File: config.mk
export PLATFORM = ihp-sg13g2
export DESIGN_NAME = wb_regfile_flat
export DESIGN_NICKNAME = d
export VERILOG_FILES = /design/src/rtl/wb_regfile_if.sv /design/src/rtl/wb_regfile.sv /design/src/flat_wrapper.sv
export SDC_FILE = /design/constraint.sdc
export NUM_CORES = 2
export LEC_CHECK = 0
export BUFFER_PORTS_ARGS = -buffer_cell sg13g2_buf_2
export CORE_AREA = 20 20 576 413
export CTS_CLUSTER_SIZE = 6
export DETAILED_ROUTE_END_ITERATION = 7
export DIE_AREA = 0 0 596 433
export GPL_ROUTABILITY_DRIVEN = 0
export HOLD_SLACK_MARGIN = 0.12
export PLACE_DENSITY = 0.71
export SYNTH_ARGS = -nofsm -noshare
export SYNTH_HDL_FRONTEND = slang
export SYNTH_SLANG_ARGS = --single-unit
File: constraint.sdc
create_clock -name CLK -period 2.9 [get_ports CLK]
set_input_delay 0.87 -clock CLK [delete_from_list [all_inputs] [get_ports CLK]]
set_output_delay 0.87 -clock CLK [all_outputs]
set_load 0.1 [all_outputs]
File: src/rtl/wb_regfile_if.sv
// MEM/WB bus between the memory stage and the writeback stage: pipeline register
// outputs flowing into writeback, retired-write history flowing back to memory.
interface wb_regfile_if;
  logic        HREADY_D;
  logic [31:0] MEM_WB_pc;
  logic [31:0] MEM_WB_inst;
  logic [4:0]  MEM_WB_rd;
  logic [31:0] MEM_WB_data;

  logic        WB_fwd_vld_1;
  logic [4:0]  WB_fwd_rd_1;
  logic [31:0] WB_fwd_data_1;
  logic        WB_fwd_vld_2;
  logic [4:0]  WB_fwd_rd_2;
  logic [31:0] WB_fwd_data_2;

  modport master (
    output HREADY_D, MEM_WB_pc, MEM_WB_inst, MEM_WB_rd, MEM_WB_data,
    input  WB_fwd_vld_1, WB_fwd_rd_1, WB_fwd_data_1,
           WB_fwd_vld_2, WB_fwd_rd_2, WB_fwd_data_2
  );

  modport slave (
    input  HREADY_D, MEM_WB_pc, MEM_WB_inst, MEM_WB_rd, MEM_WB_data,
    output WB_fwd_vld_1, WB_fwd_rd_1, WB_fwd_data_1,
           WB_fwd_vld_2, WB_fwd_rd_2, WB_fwd_data_2
  );
endinterface

File: src/rtl/wb_regfile.sv
// RV32I writeback stage + 32x32 integer register file with bypassed read ports and
// a two-entry retired-write history. Define WB_INSTRET_EN to build the 64-bit instret counter.
module wb_regfile (
  input  logic         CLK,
  input  logic         RSTn,
  wb_regfile_if.slave  mem_wb,
  input  logic [4:0]   ID_rs1_addr,
  input  logic [4:0]   ID_rs2_addr,
  output logic [31:0]  ID_rs1_data,
  output logic [31:0]  ID_rs2_data,
  output logic [63:0]  WB_instret
);

  localparam logic [6:0] OP_LUI    = 7'b0110111;
  localparam logic [6:0] OP_AUIPC  = 7'b0010111;
  localparam logic [6:0] OP_JAL    = 7'b1101111;
  localparam logic [6:0] OP_JALR   = 7'b1100111;
  localparam logic [6:0] OP_LOAD   = 7'b0000011;
  localparam logic [6:0] OP_OPIMM  = 7'b0010011;
  localparam logic [6:0] OP_OP     = 7'b0110011;
  localparam logic [6:0] OP_SYSTEM = 7'b1110011;

  logic        wb_new;
  logic        wb_retire;
  logic        wb_we;
  logic        op_writes;
  logic [6:0]  opcode;

  logic [31:0] regs [1:31];

  logic        slot1_vld, slot2_vld;
  logic [4:0]  slot1_rd, slot2_rd;
  logic [31:0] slot1_data, slot2_data;

  // The PC travels with the instruction but nothing in writeback needs it.
  logic unused_pc;
  assign unused_pc = ^mem_wb.MEM_WB_pc;

  // wb_new marks that the MEM/WB register loaded at the last edge; a held entry
  // during a data-bus stall therefore retires exactly once.
  // NOTE: sequential state uses non-blocking assignments so every flop samples pre-edge values.
  always_ff @(posedge CLK or negedge RSTn) begin
    if (!RSTn) wb_new <= 1'b0;
    else       wb_new <= mem_wb.HREADY_D;
  end

  assign opcode = mem_wb.MEM_WB_inst[6:0];

  // NOTE: default assigned first so the decode stays purely combinational (no latch).
  always_comb begin
    op_writes = 1'b0;
    case (opcode)
      OP_LUI, OP_AUIPC, OP_JAL, OP_JALR,
      OP_LOAD, OP_OPIMM, OP_OP, OP_SYSTEM: op_writes = 1'b1;
      default:                             op_writes = 1'b0;
    endcase
  end

  assign wb_retire = wb_new && (mem_wb.MEM_WB_inst != '0);
  assign wb_we     = wb_retire && (mem_wb.MEM_WB_rd != '0) && op_writes;

  // x0 has no storage; the array starts at x1.
  // NOTE: the register array is reset explicitly because reset must clear architectural state.
  always_ff @(posedge CLK or negedge RSTn) begin
    if (!RSTn) begin
      for (int i = 1; i < 32; i++) regs[i] <= '0;
    end else if (wb_we) begin
      regs[mem_wb.MEM_WB_rd] <= mem_wb.MEM_WB_data;
    end
  end

  // Write-through bypass gives decode zero-cycle visibility of the committing value.
  assign ID_rs1_data = (ID_rs1_addr == '0)                          ? '0 :
                       (wb_we && (ID_rs1_addr == mem_wb.MEM_WB_rd)) ? mem_wb.MEM_WB_data :
                                                                      regs[ID_rs1_addr];
  assign ID_rs2_data = (ID_rs2_addr == '0)                          ? '0 :
                       (wb_we && (ID_rs2_addr == mem_wb.MEM_WB_rd)) ? mem_wb.MEM_WB_data :
                                                                      regs[ID_rs2_addr];

  // Only register-writing retirements push; stores, branches and rd=0 leave history alone.
  always_ff @(posedge CLK or negedge RSTn) begin
    if (!RSTn) begin
      slot1_vld  <= 1'b0;
      slot1_rd   <= '0;
      slot1_data <= '0;
      slot2_vld  <= 1'b0;
      slot2_rd   <= '0;
      slot2_data <= '0;
    end else if (wb_we) begin
      slot2_vld  <= slot1_vld;
      slot2_rd   <= slot1_rd;
      slot2_data <= slot1_data;
      slot1_vld  <= 1'b1;
      slot1_rd   <= mem_wb.MEM_WB_rd;
      slot1_data <= mem_wb.MEM_WB_data;
    end
  end

  assign mem_wb.WB_fwd_vld_1  = slot1_vld;
  assign mem_wb.WB_fwd_rd_1   = slot1_rd;
  assign mem_wb.WB_fwd_data_1 = slot1_data;
  assign mem_wb.WB_fwd_vld_2  = slot2_vld;
  assign mem_wb.WB_fwd_rd_2   = slot2_rd;
  assign mem_wb.WB_fwd_data_2 = slot2_data;

`ifdef WB_INSTRET_EN
  logic [63:0] instret_q;

  always_ff @(posedge CLK or negedge RSTn) begin
    if (!RSTn)          instret_q <= '0;
    else if (wb_retire) instret_q <= instret_q + 64'd1;
  end

  assign WB_instret = instret_q;
`else
  assign WB_instret = '0;
`endif

endmodule

File: src/flat_wrapper.sv
// flat-port wrapper written by rule: the top's interface ports become plain ports
module wb_regfile_flat 
  (CLK, RSTn, ID_rs1_addr, ID_rs2_addr, ID_rs1_data, ID_rs2_data, WB_instret, mem_wb_HREADY_D, mem_wb_MEM_WB_pc, mem_wb_MEM_WB_inst, mem_wb_MEM_WB_rd, mem_wb_MEM_WB_data, mem_wb_WB_fwd_vld_1, mem_wb_WB_fwd_rd_1, mem_wb_WB_fwd_data_1, mem_wb_WB_fwd_vld_2, mem_wb_WB_fwd_rd_2, mem_wb_WB_fwd_data_2);
  wb_regfile_if mem_wb_i ();
  input  logic CLK;
  input  logic RSTn;
  input  logic [4:0] ID_rs1_addr;
  input  logic [4:0] ID_rs2_addr;
  output logic [31:0] ID_rs1_data;
  output logic [31:0] ID_rs2_data;
  output logic [63:0] WB_instret;
  input wire logic [$bits(mem_wb_i.HREADY_D)-1:0] mem_wb_HREADY_D;
  input wire logic [$bits(mem_wb_i.MEM_WB_pc)-1:0] mem_wb_MEM_WB_pc;
  input wire logic [$bits(mem_wb_i.MEM_WB_inst)-1:0] mem_wb_MEM_WB_inst;
  input wire logic [$bits(mem_wb_i.MEM_WB_rd)-1:0] mem_wb_MEM_WB_rd;
  input wire logic [$bits(mem_wb_i.MEM_WB_data)-1:0] mem_wb_MEM_WB_data;
  output wire logic [$bits(mem_wb_i.WB_fwd_vld_1)-1:0] mem_wb_WB_fwd_vld_1;
  output wire logic [$bits(mem_wb_i.WB_fwd_rd_1)-1:0] mem_wb_WB_fwd_rd_1;
  output wire logic [$bits(mem_wb_i.WB_fwd_data_1)-1:0] mem_wb_WB_fwd_data_1;
  output wire logic [$bits(mem_wb_i.WB_fwd_vld_2)-1:0] mem_wb_WB_fwd_vld_2;
  output wire logic [$bits(mem_wb_i.WB_fwd_rd_2)-1:0] mem_wb_WB_fwd_rd_2;
  output wire logic [$bits(mem_wb_i.WB_fwd_data_2)-1:0] mem_wb_WB_fwd_data_2;
  assign mem_wb_i.HREADY_D = mem_wb_HREADY_D;
  assign mem_wb_i.MEM_WB_pc = mem_wb_MEM_WB_pc;
  assign mem_wb_i.MEM_WB_inst = mem_wb_MEM_WB_inst;
  assign mem_wb_i.MEM_WB_rd = mem_wb_MEM_WB_rd;
  assign mem_wb_i.MEM_WB_data = mem_wb_MEM_WB_data;
  assign mem_wb_WB_fwd_vld_1 = mem_wb_i.WB_fwd_vld_1;
  assign mem_wb_WB_fwd_rd_1 = mem_wb_i.WB_fwd_rd_1;
  assign mem_wb_WB_fwd_data_1 = mem_wb_i.WB_fwd_data_1;
  assign mem_wb_WB_fwd_vld_2 = mem_wb_i.WB_fwd_vld_2;
  assign mem_wb_WB_fwd_rd_2 = mem_wb_i.WB_fwd_rd_2;
  assign mem_wb_WB_fwd_data_2 = mem_wb_i.WB_fwd_data_2;
  wb_regfile u_core (.CLK(CLK), .RSTn(RSTn), .mem_wb(mem_wb_i), .ID_rs1_addr(ID_rs1_addr), .ID_rs2_addr(ID_rs2_addr), .ID_rs1_data(ID_rs1_data), .ID_rs2_data(ID_rs2_data), .WB_instret(WB_instret));
endmodule
File: ihp-sg13g2_excerpts/config.mk
# Some lines of ihp-sg13g2/config.mk
# The design's config.mk overrides what is set with ?=.
export DONT_USE_CELLS += \
sg13g2_lgcp_1 \
sg13g2_sighold \
sg13g2_slgcp_1 \
sg13g2_dfrbp_2
export CORE_MARGIN ?= 17.5
export PLACE_DENSITY ?= 0.65
export MIN_ROUTING_LAYER    ?= Metal2
export MAX_ROUTING_LAYER    ?= Metal5
File: ihp-sg13g2_excerpts/tech.lef
# Some lines of ihp-sg13g2/lef/sg13g2_tech.lef
LAYER Metal1
  TYPE ROUTING ;
  DIRECTION HORIZONTAL ;
  PITCH 0.42 ;
  WIDTH 0.16 ;
END Metal1
LAYER Metal2
  TYPE ROUTING ;
  DIRECTION VERTICAL ;
  PITCH 0.48 ;
  WIDTH 0.20 ;
END Metal2
LAYER Metal3
  TYPE ROUTING ;
  DIRECTION HORIZONTAL ;
  PITCH 0.42 ;
  WIDTH 0.20 ;
END Metal3
LAYER Metal4
  TYPE ROUTING ;
  DIRECTION VERTICAL ;
  PITCH 0.48 ;
  WIDTH 0.20 ;
END Metal4
LAYER Metal5
  TYPE ROUTING ;
  DIRECTION HORIZONTAL ;
  PITCH 0.42 ;
  WIDTH 0.20 ;
END Metal5
# Some lines of ihp-sg13g2/lef/sg13g2_stdcell.lef
SITE CoreSite
  CLASS CORE ;
  SIZE 0.48 BY 3.78 ;
END CoreSite
File: ihp-sg13g2_excerpts/setRC.tcl
# Some lines of ihp-sg13g2/setRC.tcl
# Resistance in kohm and capacitance in pF, per um of wire. Final timing uses extracted values instead.
set_layer_rc -layer Metal2 -resistance 2.53519E-03 -capacitance 1.69121E-04
set_layer_rc -layer Metal3 -resistance 1.54329E-03 -capacitance 1.82832E-04
set_layer_rc -layer Metal4 -resistance 6.31424E-04 -capacitance 1.66454E-04
set_layer_rc -layer Metal5 -resistance 6.84051E-04 -capacitance 8.57431E-05
set_wire_rc -signal -resistance 2.07259E-03 -capacitance 1.73072E-04
set_wire_rc -clock -resistance 2.48603E-03 -capacitance 1.44812E-04
File: ihp-sg13g2_excerpts/cells.lib
/* An excerpt, not the whole library; the values are those that the flow read. Cells: for some kinds
   of gate, the type with the most total area after synthesis. Some cells of the worst setup path
   after layout are included. Delay tables are given for some arcs of that path. Of an arc's
   conditions, only those that set its delay on the path are kept. Everything else is left out. */
/* ihp-sg13g2/lib/sg13g2_stdcell_typ_1p20V_25C.lib */
library (sg13g2_stdcell_typ_1p20V_25C) {
  delay_model : table_lookup;
  capacitive_load_unit (1,pf);
  leakage_power_unit : "1pW";
  time_unit : "1ns";
  voltage_unit : "1V";
  nom_temperature : 25;
  nom_voltage : 1.2;
  operating_conditions (sg13g2_stdcell_typ_1p20V_25C) {
    process : 1;
    temperature : 25;
    voltage : 1.2;
  }
  lu_table_template (TIMING_DELAY_7x7ds1) {
    variable_1 : input_net_transition;
    variable_2 : total_output_net_capacitance;
  }
  cell (sg13g2_a21o_1) {
    area : 12.7008;
    pin (X) {
      direction : "output";
      function : "((A1*A2)+B1)";
      timing () {
        related_pin : "B1";
        timing_sense : positive_unate;
        timing_type : combinational;
        when : "(A1 * !A2)";
        cell_fall (TIMING_DELAY_7x7ds1) {
          index_1 ("0.0186, 0.0966, 0.174, 0.3294, 0.6408, 1.263, 2.5074");
          index_2 ("0.001, 0.0234, 0.039, 0.0648, 0.108, 0.18, 0.3");
          values ( \
            "0.0901402, 0.154753, 0.190701, 0.248833, 0.345181, 0.505336, 0.771759", \
            "0.12255, 0.187535, 0.223801, 0.282021, 0.378277, 0.538487, 0.805015", \
            "0.146158, 0.212662, 0.249121, 0.307515, 0.404032, 0.564307, 0.83072", \
            "0.180788, 0.24963, 0.286374, 0.344934, 0.441959, 0.602351, 0.869126", \
            "0.228856, 0.303456, 0.340949, 0.39918, 0.496167, 0.656833, 0.923722", \
            "0.291131, 0.376099, 0.414691, 0.472539, 0.569275, 0.729958, 0.997325", \
            "0.370661, 0.475097, 0.517637, 0.578478, 0.676273, 0.835808, 1.10286" \
          );
        }
      }
    }
    pin (A1) {
      direction : "input";
      capacitance : 0.00271758;
    }
    pin (A2) {
      direction : "input";
      capacitance : 0.00280734;
    }
    pin (B1) {
      direction : "input";
      capacitance : 0.00263163;
    }
  }
  cell (sg13g2_buf_8) {
    area : 23.5872;
    cell_leakage_power : 692.69;
    pin (X) {
      direction : "output";
      function : "A";
      timing () {
        related_pin : "A";
        timing_sense : positive_unate;
        timing_type : combinational;
        cell_fall (TIMING_DELAY_7x7ds1) {
          index_1 ("0.0186, 0.0966, 0.174, 0.3294, 0.6408, 1.263, 2.5074");
          index_2 ("0.001, 0.1872, 0.312, 0.5184, 0.864, 1.44, 2.4");
          values ( \
            "0.0630408, 0.128584, 0.164302, 0.222447, 0.319423, 0.480942, 0.749679", \
            "0.100198, 0.166951, 0.202729, 0.260967, 0.357986, 0.519298, 0.787991", \
            "0.124937, 0.193854, 0.229647, 0.287936, 0.384826, 0.546217, 0.814808", \
            "0.160674, 0.234479, 0.270332, 0.328381, 0.425315, 0.58644, 0.855168", \
            "0.209615, 0.292884, 0.329405, 0.386781, 0.483137, 0.643491, 0.912004", \
            "0.270826, 0.368124, 0.405768, 0.465241, 0.5607, 0.720198, 0.98756", \
            "0.347584, 0.465706, 0.509064, 0.569767, 0.666411, 0.82741, 1.09411" \
          );
        }
      }
    }
    pin (A) {
      direction : "input";
      capacitance : 0.00856578;
    }
  }
  cell (sg13g2_dfrbpq_1) {
    area : 48.9888;
    cell_leakage_power : 510.516;
    pin (Q) {
      direction : "output";
      function : "IQ";
    }
    pin (CLK) {
      direction : "input";
      capacitance : 0.00276968;
    }
    pin (D) {
      direction : "input";
      capacitance : 0.00141962;
    }
    pin (RESET_B) {
      direction : "input";
      capacitance : 0.00508666;
    }
    ff (IQ,IQN) {
      clear : "RESET_B'";
      clocked_on : "CLK";
      next_state : "D";
    }
  }
  cell (sg13g2_mux2_1) {
    area : 18.144;
    cell_leakage_power : 246.339;
    pin (X) {
      direction : "output";
      function : "(!S*A0)+(S*A1)";
    }
    pin (A0) {
      direction : "input";
      capacitance : 0.00278055;
    }
    pin (A1) {
      direction : "input";
      capacitance : 0.00288461;
    }
    pin (S) {
      direction : "input";
      capacitance : 0.00505031;
    }
  }
  cell (sg13g2_or4_1) {
    area : 14.5152;
    pin (X) {
      direction : "output";
      function : "(A+B+C+D)";
      timing () {
        related_pin : "C";
        timing_sense : positive_unate;
        timing_type : combinational;
        cell_fall (TIMING_DELAY_7x7ds1) {
          index_1 ("0.0186, 0.0966, 0.174, 0.3294, 0.6408, 1.263, 2.5074");
          index_2 ("0.001, 0.0234, 0.039, 0.0648, 0.108, 0.18, 0.3");
          values ( \
            "0.166238, 0.252877, 0.294672, 0.356589, 0.454799, 0.615515, 0.882243", \
            "0.191865, 0.279143, 0.320768, 0.382448, 0.481033, 0.642073, 0.908289", \
            "0.213231, 0.301363, 0.343039, 0.405562, 0.50387, 0.664672, 0.931329", \
            "0.247228, 0.338341, 0.380683, 0.443769, 0.542969, 0.704174, 0.971078", \
            "0.297217, 0.393971, 0.437515, 0.501449, 0.600507, 0.762731, 1.03029", \
            "0.365647, 0.474943, 0.520786, 0.586176, 0.686071, 0.84759, 1.11574", \
            "0.463388, 0.592386, 0.643482, 0.712625, 0.816076, 0.978397, 1.24595" \
          );
        }
      }
    }
    pin (A) {
      direction : "input";
      capacitance : 0.00258785;
    }
    pin (B) {
      direction : "input";
      capacitance : 0.00249715;
    }
    pin (C) {
      direction : "input";
      capacitance : 0.00246439;
    }
    pin (D) {
      direction : "input";
      capacitance : 0.00238229;
    }
  }
}
Word-level counts from Yosys, hierarchy flattened
Cells that the tools add are included.
Word-level totals
  flip-flop bits (word level): 1069
  ROM bits: 0
  memories kept: 0
  output and inout bits: 204
  word-level logic and storage cells: 80
  latch bits: 0
  bits in writable memories: 0
Cells by class
  add/sub/neg operators: 0
  div/mod/pow operators: 0
  eq/ne operators: 10
  multiplexer cells: 14
  shift operators: 0
  $mul: 0
  order comparisons: 4
  bitwise operators: 3
  reduce and logical (&&, ||, !) cells: 11
Operator list (number)
  bitwise mux 992 bit: 1
  binary-select mux 32 bit (select 5 bit): 2
  two-way mux 32 bit: 9
  demux 32 bit (select 5 bit): 1
  nonzero test 32 bit: 1
  == test 7 bit (second input constant): 3
  >= comparator 6 bit (second input constant): 3
  inverter 5 -> 6 bit: 3
  == test 7 x 5 -> 1 bit (second input constant): 2
  == test 7 x 6 -> 1 bit (second input constant): 2
  == test 5 bit: 2
  zero test 5 bit: 2
  OR reduction 8 bit: 1
  == test 7 x 2 -> 1 bit (second input constant): 1
  logical AND 1 bit: 6
  < comparator 6 x 1 -> 1 bit (second input constant): 1
  nonzero test 5 bit: 1
  two-way mux 1 bit: 1

Logic depth before layout (Yosys ltp)
  word-level depth: 7
  mapped depth: 11

Least setup slack after synthesis
OpenSTA, ideal clock, no wires.
  path type: input to output
  from: input port mem_wb_MEM_WB_rd[1]
  to: output port ID_rs2_data[1]
  slack: -495 ps
  path buffers: 5
  stages on the path: 10
  arrival time: 2525 ps
  cells stage by stage: buf_4 > nor4_2 > a21o_1 > a21o_1 > buf_8 > or4_1 > buf_2 > buf_8 > buf_8 > o21ai_1
Between the ends
  word-level cells in the longest chain between the ends: 6
  elaborated cells on any way between the ends: 7
  classes of those cells: eq/ne (1); mux (2); reduce/logical (4)
Ends and longest elaborated chain
  from (decl): RTL line flat_wrapper.sv:15  | input wire logic [$bits(mem_wb_i.MEM_WB_rd)-1:0] mem_wb_MEM_WB_rd;
  nonzero test 5 bit: RTL line wb_regfile.sv:60  | assign wb_we = wb_retire && (mem_wb.MEM_WB_rd != '0) && op_writes;
  logical AND 1 bit (2 in series): RTL line wb_regfile.sv:60
  logical AND 1 bit (*): RTL line wb_regfile.sv:77  | (wb_we && (ID_rs2_addr == mem_wb.MEM_WB_rd)) ? mem_wb.MEM_WB_data :
  two-way mux 32 bit (*): RTL line wb_regfile.sv:77
  two-way mux 32 bit (*): RTL line wb_regfile.sv:76  | assign ID_rs2_data = (ID_rs2_addr == '0) ? '0 :
  to (decl): RTL line flat_wrapper.sv:10  | output logic [31:0] ID_rs2_data;
Mark *: on every way between the ends. The rest lies on a longest branch, timed or not.

Worst setup path in the final report
  from: input port mem_wb_MEM_WB_inst[0]
  to: output port ID_rs2_data[3]
Between the ends
  word-level cells in the longest chain between the ends: 7
  elaborated cells on any way between the ends: 17
  classes of those cells: eq/ne (8); mux (3); reduce/logical (6)
Ends and longest elaborated chain
  from (decl): RTL line flat_wrapper.sv:14  | input wire logic [$bits(mem_wb_i.MEM_WB_inst)-1:0] mem_wb_MEM_WB_inst;
  == test 7 x 6 -> 1 bit, or another cell as far along: RTL line wb_regfile.sv:52  | case (opcode)
  OR reduction 8 bit or logical AND 1 bit (tied branches): RTL line wb_regfile.sv:52, wb_regfile.sv:59
  two-way mux 1 bit or logical AND 1 bit (tied branches): RTL line wb_regfile.sv:52, wb_regfile.sv:60
  logical AND 1 bit (*): RTL line wb_regfile.sv:60
  logical AND 1 bit (*): RTL line wb_regfile.sv:77
  two-way mux 32 bit (*): RTL line wb_regfile.sv:77
  two-way mux 32 bit (*): RTL line wb_regfile.sv:76
Marks and branches as above.

Cells and area after synthesis, for the excerpt's cell types
Cells by type
  dfrbpq_1: number 1069, area 52369.0 um^2
  mux2_1: number 1235, area 22407.8 um^2
  buf_8: number 88, area 2075.7 um^2
  a21o_1: number 16, area 203.2 um^2
  or4_1: number 6, area 87.1 um^2
  other types (34): number 1870, area 30427.1 um^2
  total: number 4284, area 107570.0 um^2

Slew, load and delay along the final worst setup path
Extracted parasitics: loads include the wires, and delays are computed at the effective capacitance, not at the whole load.
Launch
  path type: input to output
  arrival at the input port: 0.8700 ns
Arc by arc
  buf_16: arc A->X, edge in and out rise->rise, input wire delay 0.0005 ns, input transition 0.0010 ns, fanout 1, load 0.0076 pF, cell delay 0.0488 ns
  nand3_1: arc B->Y, edge in and out rise->fall, input wire delay 0.0001 ns, input transition 0.0152 ns, fanout 1, load 0.0044 pF, cell delay 0.0727 ns
  buf_4: arc A->X, edge in and out fall->fall, input wire delay 0.0000 ns, input transition 0.0595 ns, fanout 2, load 0.0153 pF, cell delay 0.0920 ns
  a21o_1: arc B1->X, edge in and out fall->fall, input wire delay 0.0004 ns, input transition 0.0275 ns, fanout 1, load 0.0080 pF, cell delay 0.1141 ns
  a21o_2: arc B1->X, edge in and out fall->fall, input wire delay 0.0001 ns, input transition 0.0407 ns, fanout 3, load 0.0183 pF, cell delay 0.1544 ns
  or4_1: arc C->X, edge in and out fall->fall, input wire delay 0.0004 ns, input transition 0.0518 ns, fanout 2, load 0.0254 pF, cell delay 0.2691 ns
  buf_8: arc A->X, edge in and out fall->fall, input wire delay 0.0006 ns, input transition 0.1097 ns, fanout 5, load 0.1302 pF, cell delay 0.1403 ns
  buf_8: arc A->X, edge in and out fall->fall, input wire delay 0.0118 ns, input transition 0.0730 ns, fanout 2, load 0.0319 pF, cell delay 0.0998 ns
  buf_4: arc A->X, edge in and out fall->fall, input wire delay 0.0003 ns, input transition 0.0285 ns, fanout 7, load 0.0567 pF, cell delay 0.1053 ns
  o21ai_1: arc A2->Y, edge in and out fall->rise, input wire delay 0.0004 ns, input transition 0.0570 ns, fanout 1, load 0.0210 pF, cell delay 0.2165 ns
  buf_16: arc A->X, edge in and out rise->rise, input wire delay 0.0003 ns, input transition 0.2367 ns, fanout 1, load 0.1100 pF, cell delay 0.1538 ns
End of the path
  arrival time: 2.3554 ns
  required time: 2.0300 ns
  slack: -0.3254 ns

==> run summary <==
Root Driver: buf_16
DRT iter0 DRCs: 3329
most frequent cells in the layout: mux2_1, dfrbpq_1, buf_1
Setup CP Type: in -> out
failing checks: fanout limit, setup timing
Slew HR: 84.5%
crit path DAT: 2.36 ns
Post-Syn Area per Cell: 25.1 sq um
vias in the first global route: 44.5k
Via Count: 42.9k
largest net degree at the start of global routing: 17
hold path endpoint: u_core.mem_wb.WB_fwd_vld_1$_DFFE_PN0P_
critical path cell sequence: buf_16, nand3_1, buf_4, a21o_1, a21o_2, or4_1, buf_8, buf_8, buf_4, o21ai_1, buf_16
ranking of synthesized cells by area: dfrbpq_1, mux2_1, mux4_1
Crit-path slowest cell: or4_1
Area Growth Syn to Fin: 24.1%
Worst Skew: 0.0131 ns
Wirelength per Cell: 54.2 um
synthesized area: 108000 sq um
hold-critical path depth: 1
Hold Slack: 0.296 ns
Tmin final: 3.23 ns
vias per cell: 7.77
LEAKAGE: 6570 nW
RSZ-0062 raised after global routing: true
Final Hold Viols: 0
DIE AREA: 258000 sq um
share of layout cells above drive strength 1: 22.7%
# hold bufs at CTS: 0
Hold Crit Start: u_core.mem_wb.WB_fwd_vld_1$_DFFE_PN0P_
type of the most critical hold path: reg -> reg
Comb power frac: 11.9%
maximum vdd drop: 6810 uV
#FFs+latches synth: 1069
Post-Route Utilization: 61.7%
Slew Limit Fails: 0
die width: 596 um
final worst setup slack: -0.325 ns
switching power: 8.83 mW
clock power share: 39.7%
final setup vio count: 69
H-tree level count: 5
pins over their fanout limit: 1
Chip Height: 433 um
post-detailed-route count of antenna-violating nets: 0
Global Route Usage Sum: 14.4%
r2r endpoint: u_core.mem_wb.WB_fwd_data_1[20]$_DFFE_PN0P_
GR Overflow Total: 0
DRT Pass-1 Iters: 7
Yosys top cell area share: 48.7%
power per cell area: 330 nW/um^2
flop2flop setup slack: 1.11 ns
Syn Inst Count: 4284
sequential share of power: 48.4%
status: finished, violations left
drt drc: 0
CTS Buffer Depth: 4
Tapcells: 0
num ports: 318
CP endpoint kind: output pin
CP Launch Type: input port
Layout Nets: 5616
Ys Warns: 1
Final HPWL DP: 224000 um
Initial Utilization: 49.7%
fin crit share: 111%
Power Internal: 35.2 mW
number of I/O port buffers: 196
initial antenna violation count: 0
Critical Path RT: 2.03 ns
Core Footprint: 216000 sq um
area leader, netlist: dfrbpq_1
worst-skew pair later-pin latency: 0.44 ns
max incr delay on CP: 0.27 ns
most common cell after layout, fill and taps aside: mux2_1
Worst Max-Slew Pin Slew: 0.388 ns
Seq/Total Area, Yosys: 48.7%
Peak Freq: 310 MHz
Clock Sink Count: 1069
first-pass GRT wire length: 413000 um
Clk pin slew, worst setup/hold paths: 0.02 ns
Rows: 103
Max FO, Critical Path: 7
Worst Reg-to-Reg Cells: 10
CTS Buf Count: 228
CTS tree: done
reg-to-reg startpoint: u_core.wb_new$_DFF_PN0_
Cell variety after synth: 39
max-cap violation count: 0
drt total wl: 299000 um
sw frac: 20.0%
-- kinds of logic (layout without fill, tap and decap cells) --
kind of cell | after synthesis | count (layout) | share of synthesized area (%)
other | 1 | 65 | 0.00675
AO/OA/AOI/OAI | 485 | 485 | 4.81
flip-flops | 1069 | 1069 | 48.7
multiplexers | 1629 | 1629 | 34.8
buffers and inverters | 620 | 1788 | 7.74
AND/OR/NAND/NOR | 470 | 470 | 3.84
XOR/XNOR | 10 | 10 | 0.135
-- layer usage --
layer | wire, um | vias to the layer above | track usage (%)
Metal5 | 707 | - | 0.0913
Metal1 | - | 19688 | -
Metal4 | 14600 | 50 | 0.758
Metal2 | 132000 | 21338 | 30.2
Metal3 | 152000 | 1795 | 26.8
-- power groups by stage --
stage          Combinational [mW]  Clock [mW]  Sequential [mW]
3_5_place_dp                 5.05           0             21.4
2_1_floorplan                2.27           0             22.4
3_3_place_gp                 5.01           0             21.4
6_report                     5.26        17.5             21.3
5_1_grt                      5.44        17.9             21.4
4_1_cts                      5.21        17.3             21.3
-- worst max path at each step --
stage / end / slack (ns) / startpoint
detailed placement: ID_rs2_data[2] / -0.56 / ID_rs2_addr[0]
floorplan: ID_rs2_data[1] / -0.41 / mem_wb_MEM_WB_inst[0]
CTS: ID_rs2_data[24] / -0.35 / mem_wb_MEM_WB_inst[1]
global route: ID_rs2_data[24] / -0.44 / mem_wb_MEM_WB_inst[0]
finish: ID_rs2_data[3] / -0.33 / mem_wb_MEM_WB_inst[0]
global placement: ID_rs1_data[30] / -0.55 / ID_rs1_addr[0]
-- synthesized netlist by cell type, drive strengths merged --
cell and n:
nand3 31, inv 37, nor2b 42, a221oi 94, nor2 137, or4 6
xnor2 6, and3 5, mux4 394, nor3 14, nand2b 79, nor4 29
nand3b 4, and2 21, or3 5, dfrbpq 1069, buf 583, nand2 64
a21o 17, xor2 4, mux2 1235, nand4 13, o21ai 158, or2 20
a21oi 110, a22oi 106, tielo 1
-- flip-flops by register name, indices dropped and copies added (netlist names) --
| register | flops |
|---|---|
| u_core.mem_wb.WB_fwd_vld_1 | 1 |
| u_core.wb_new | 1 |
| u_core.mem_wb.WB_fwd_data_2 | 32 |
| u_core.mem_wb.WB_fwd_data_1 | 32 |
| u_core.regs | 992 |
| u_core.mem_wb.WB_fwd_rd_2 | 5 |
| u_core.mem_wb.WB_fwd_rd_1 | 5 |
| u_core.mem_wb.WB_fwd_vld_2 | 1 |
-- final cells by class --
cell class	count	area (sq um)
Tie cell	64	464
Inverter	37	221
Clock inverter	2	16.3
Multi-Input combinational cell	2594	47400
Antenna cell	1	5.44
Fill cell	9384	82900
Clock buffer	241	10900
Timing Repair Buffer	1508	22200
Sequential cell	1069	52400
-- metrics by stage --
stage / power (mW) / instances / TNS (ns) / area, sq um / setup slack, ns
2_1_floorplan: 24.7 / 4347 / -6.52 / 109000 / -0.412
3_3_place_gp: 26.4 / 5167 / -26.25 / 118000 / -0.547
3_5_place_dp: 26.5 / 5167 / -26.15 / 118000 / -0.562
4_1_cts: 43.8 / 5480 / -24.07 / 133000 / -0.349
5_1_grt: 44.7 / 5515 / -30.86 / 134000 / -0.436
6_report: 44.0 / 5516 / -15.46 / 134000 / -0.325
-- critical path, delay by kind of cell --
kind,cells,cell delay (ns)
compound gates,3,0.48
simple gates,2,0.34
buf+inv,6,0.64
-- repair_timing --
item | in CTS | in global routing
setup endpoints to repair | 64 | 1056
resized for setup | 349 | 54
setup buffers | 77 | 43
pin swaps | 85 | 22
Note: power is estimated with default switching activity, not from simulation.
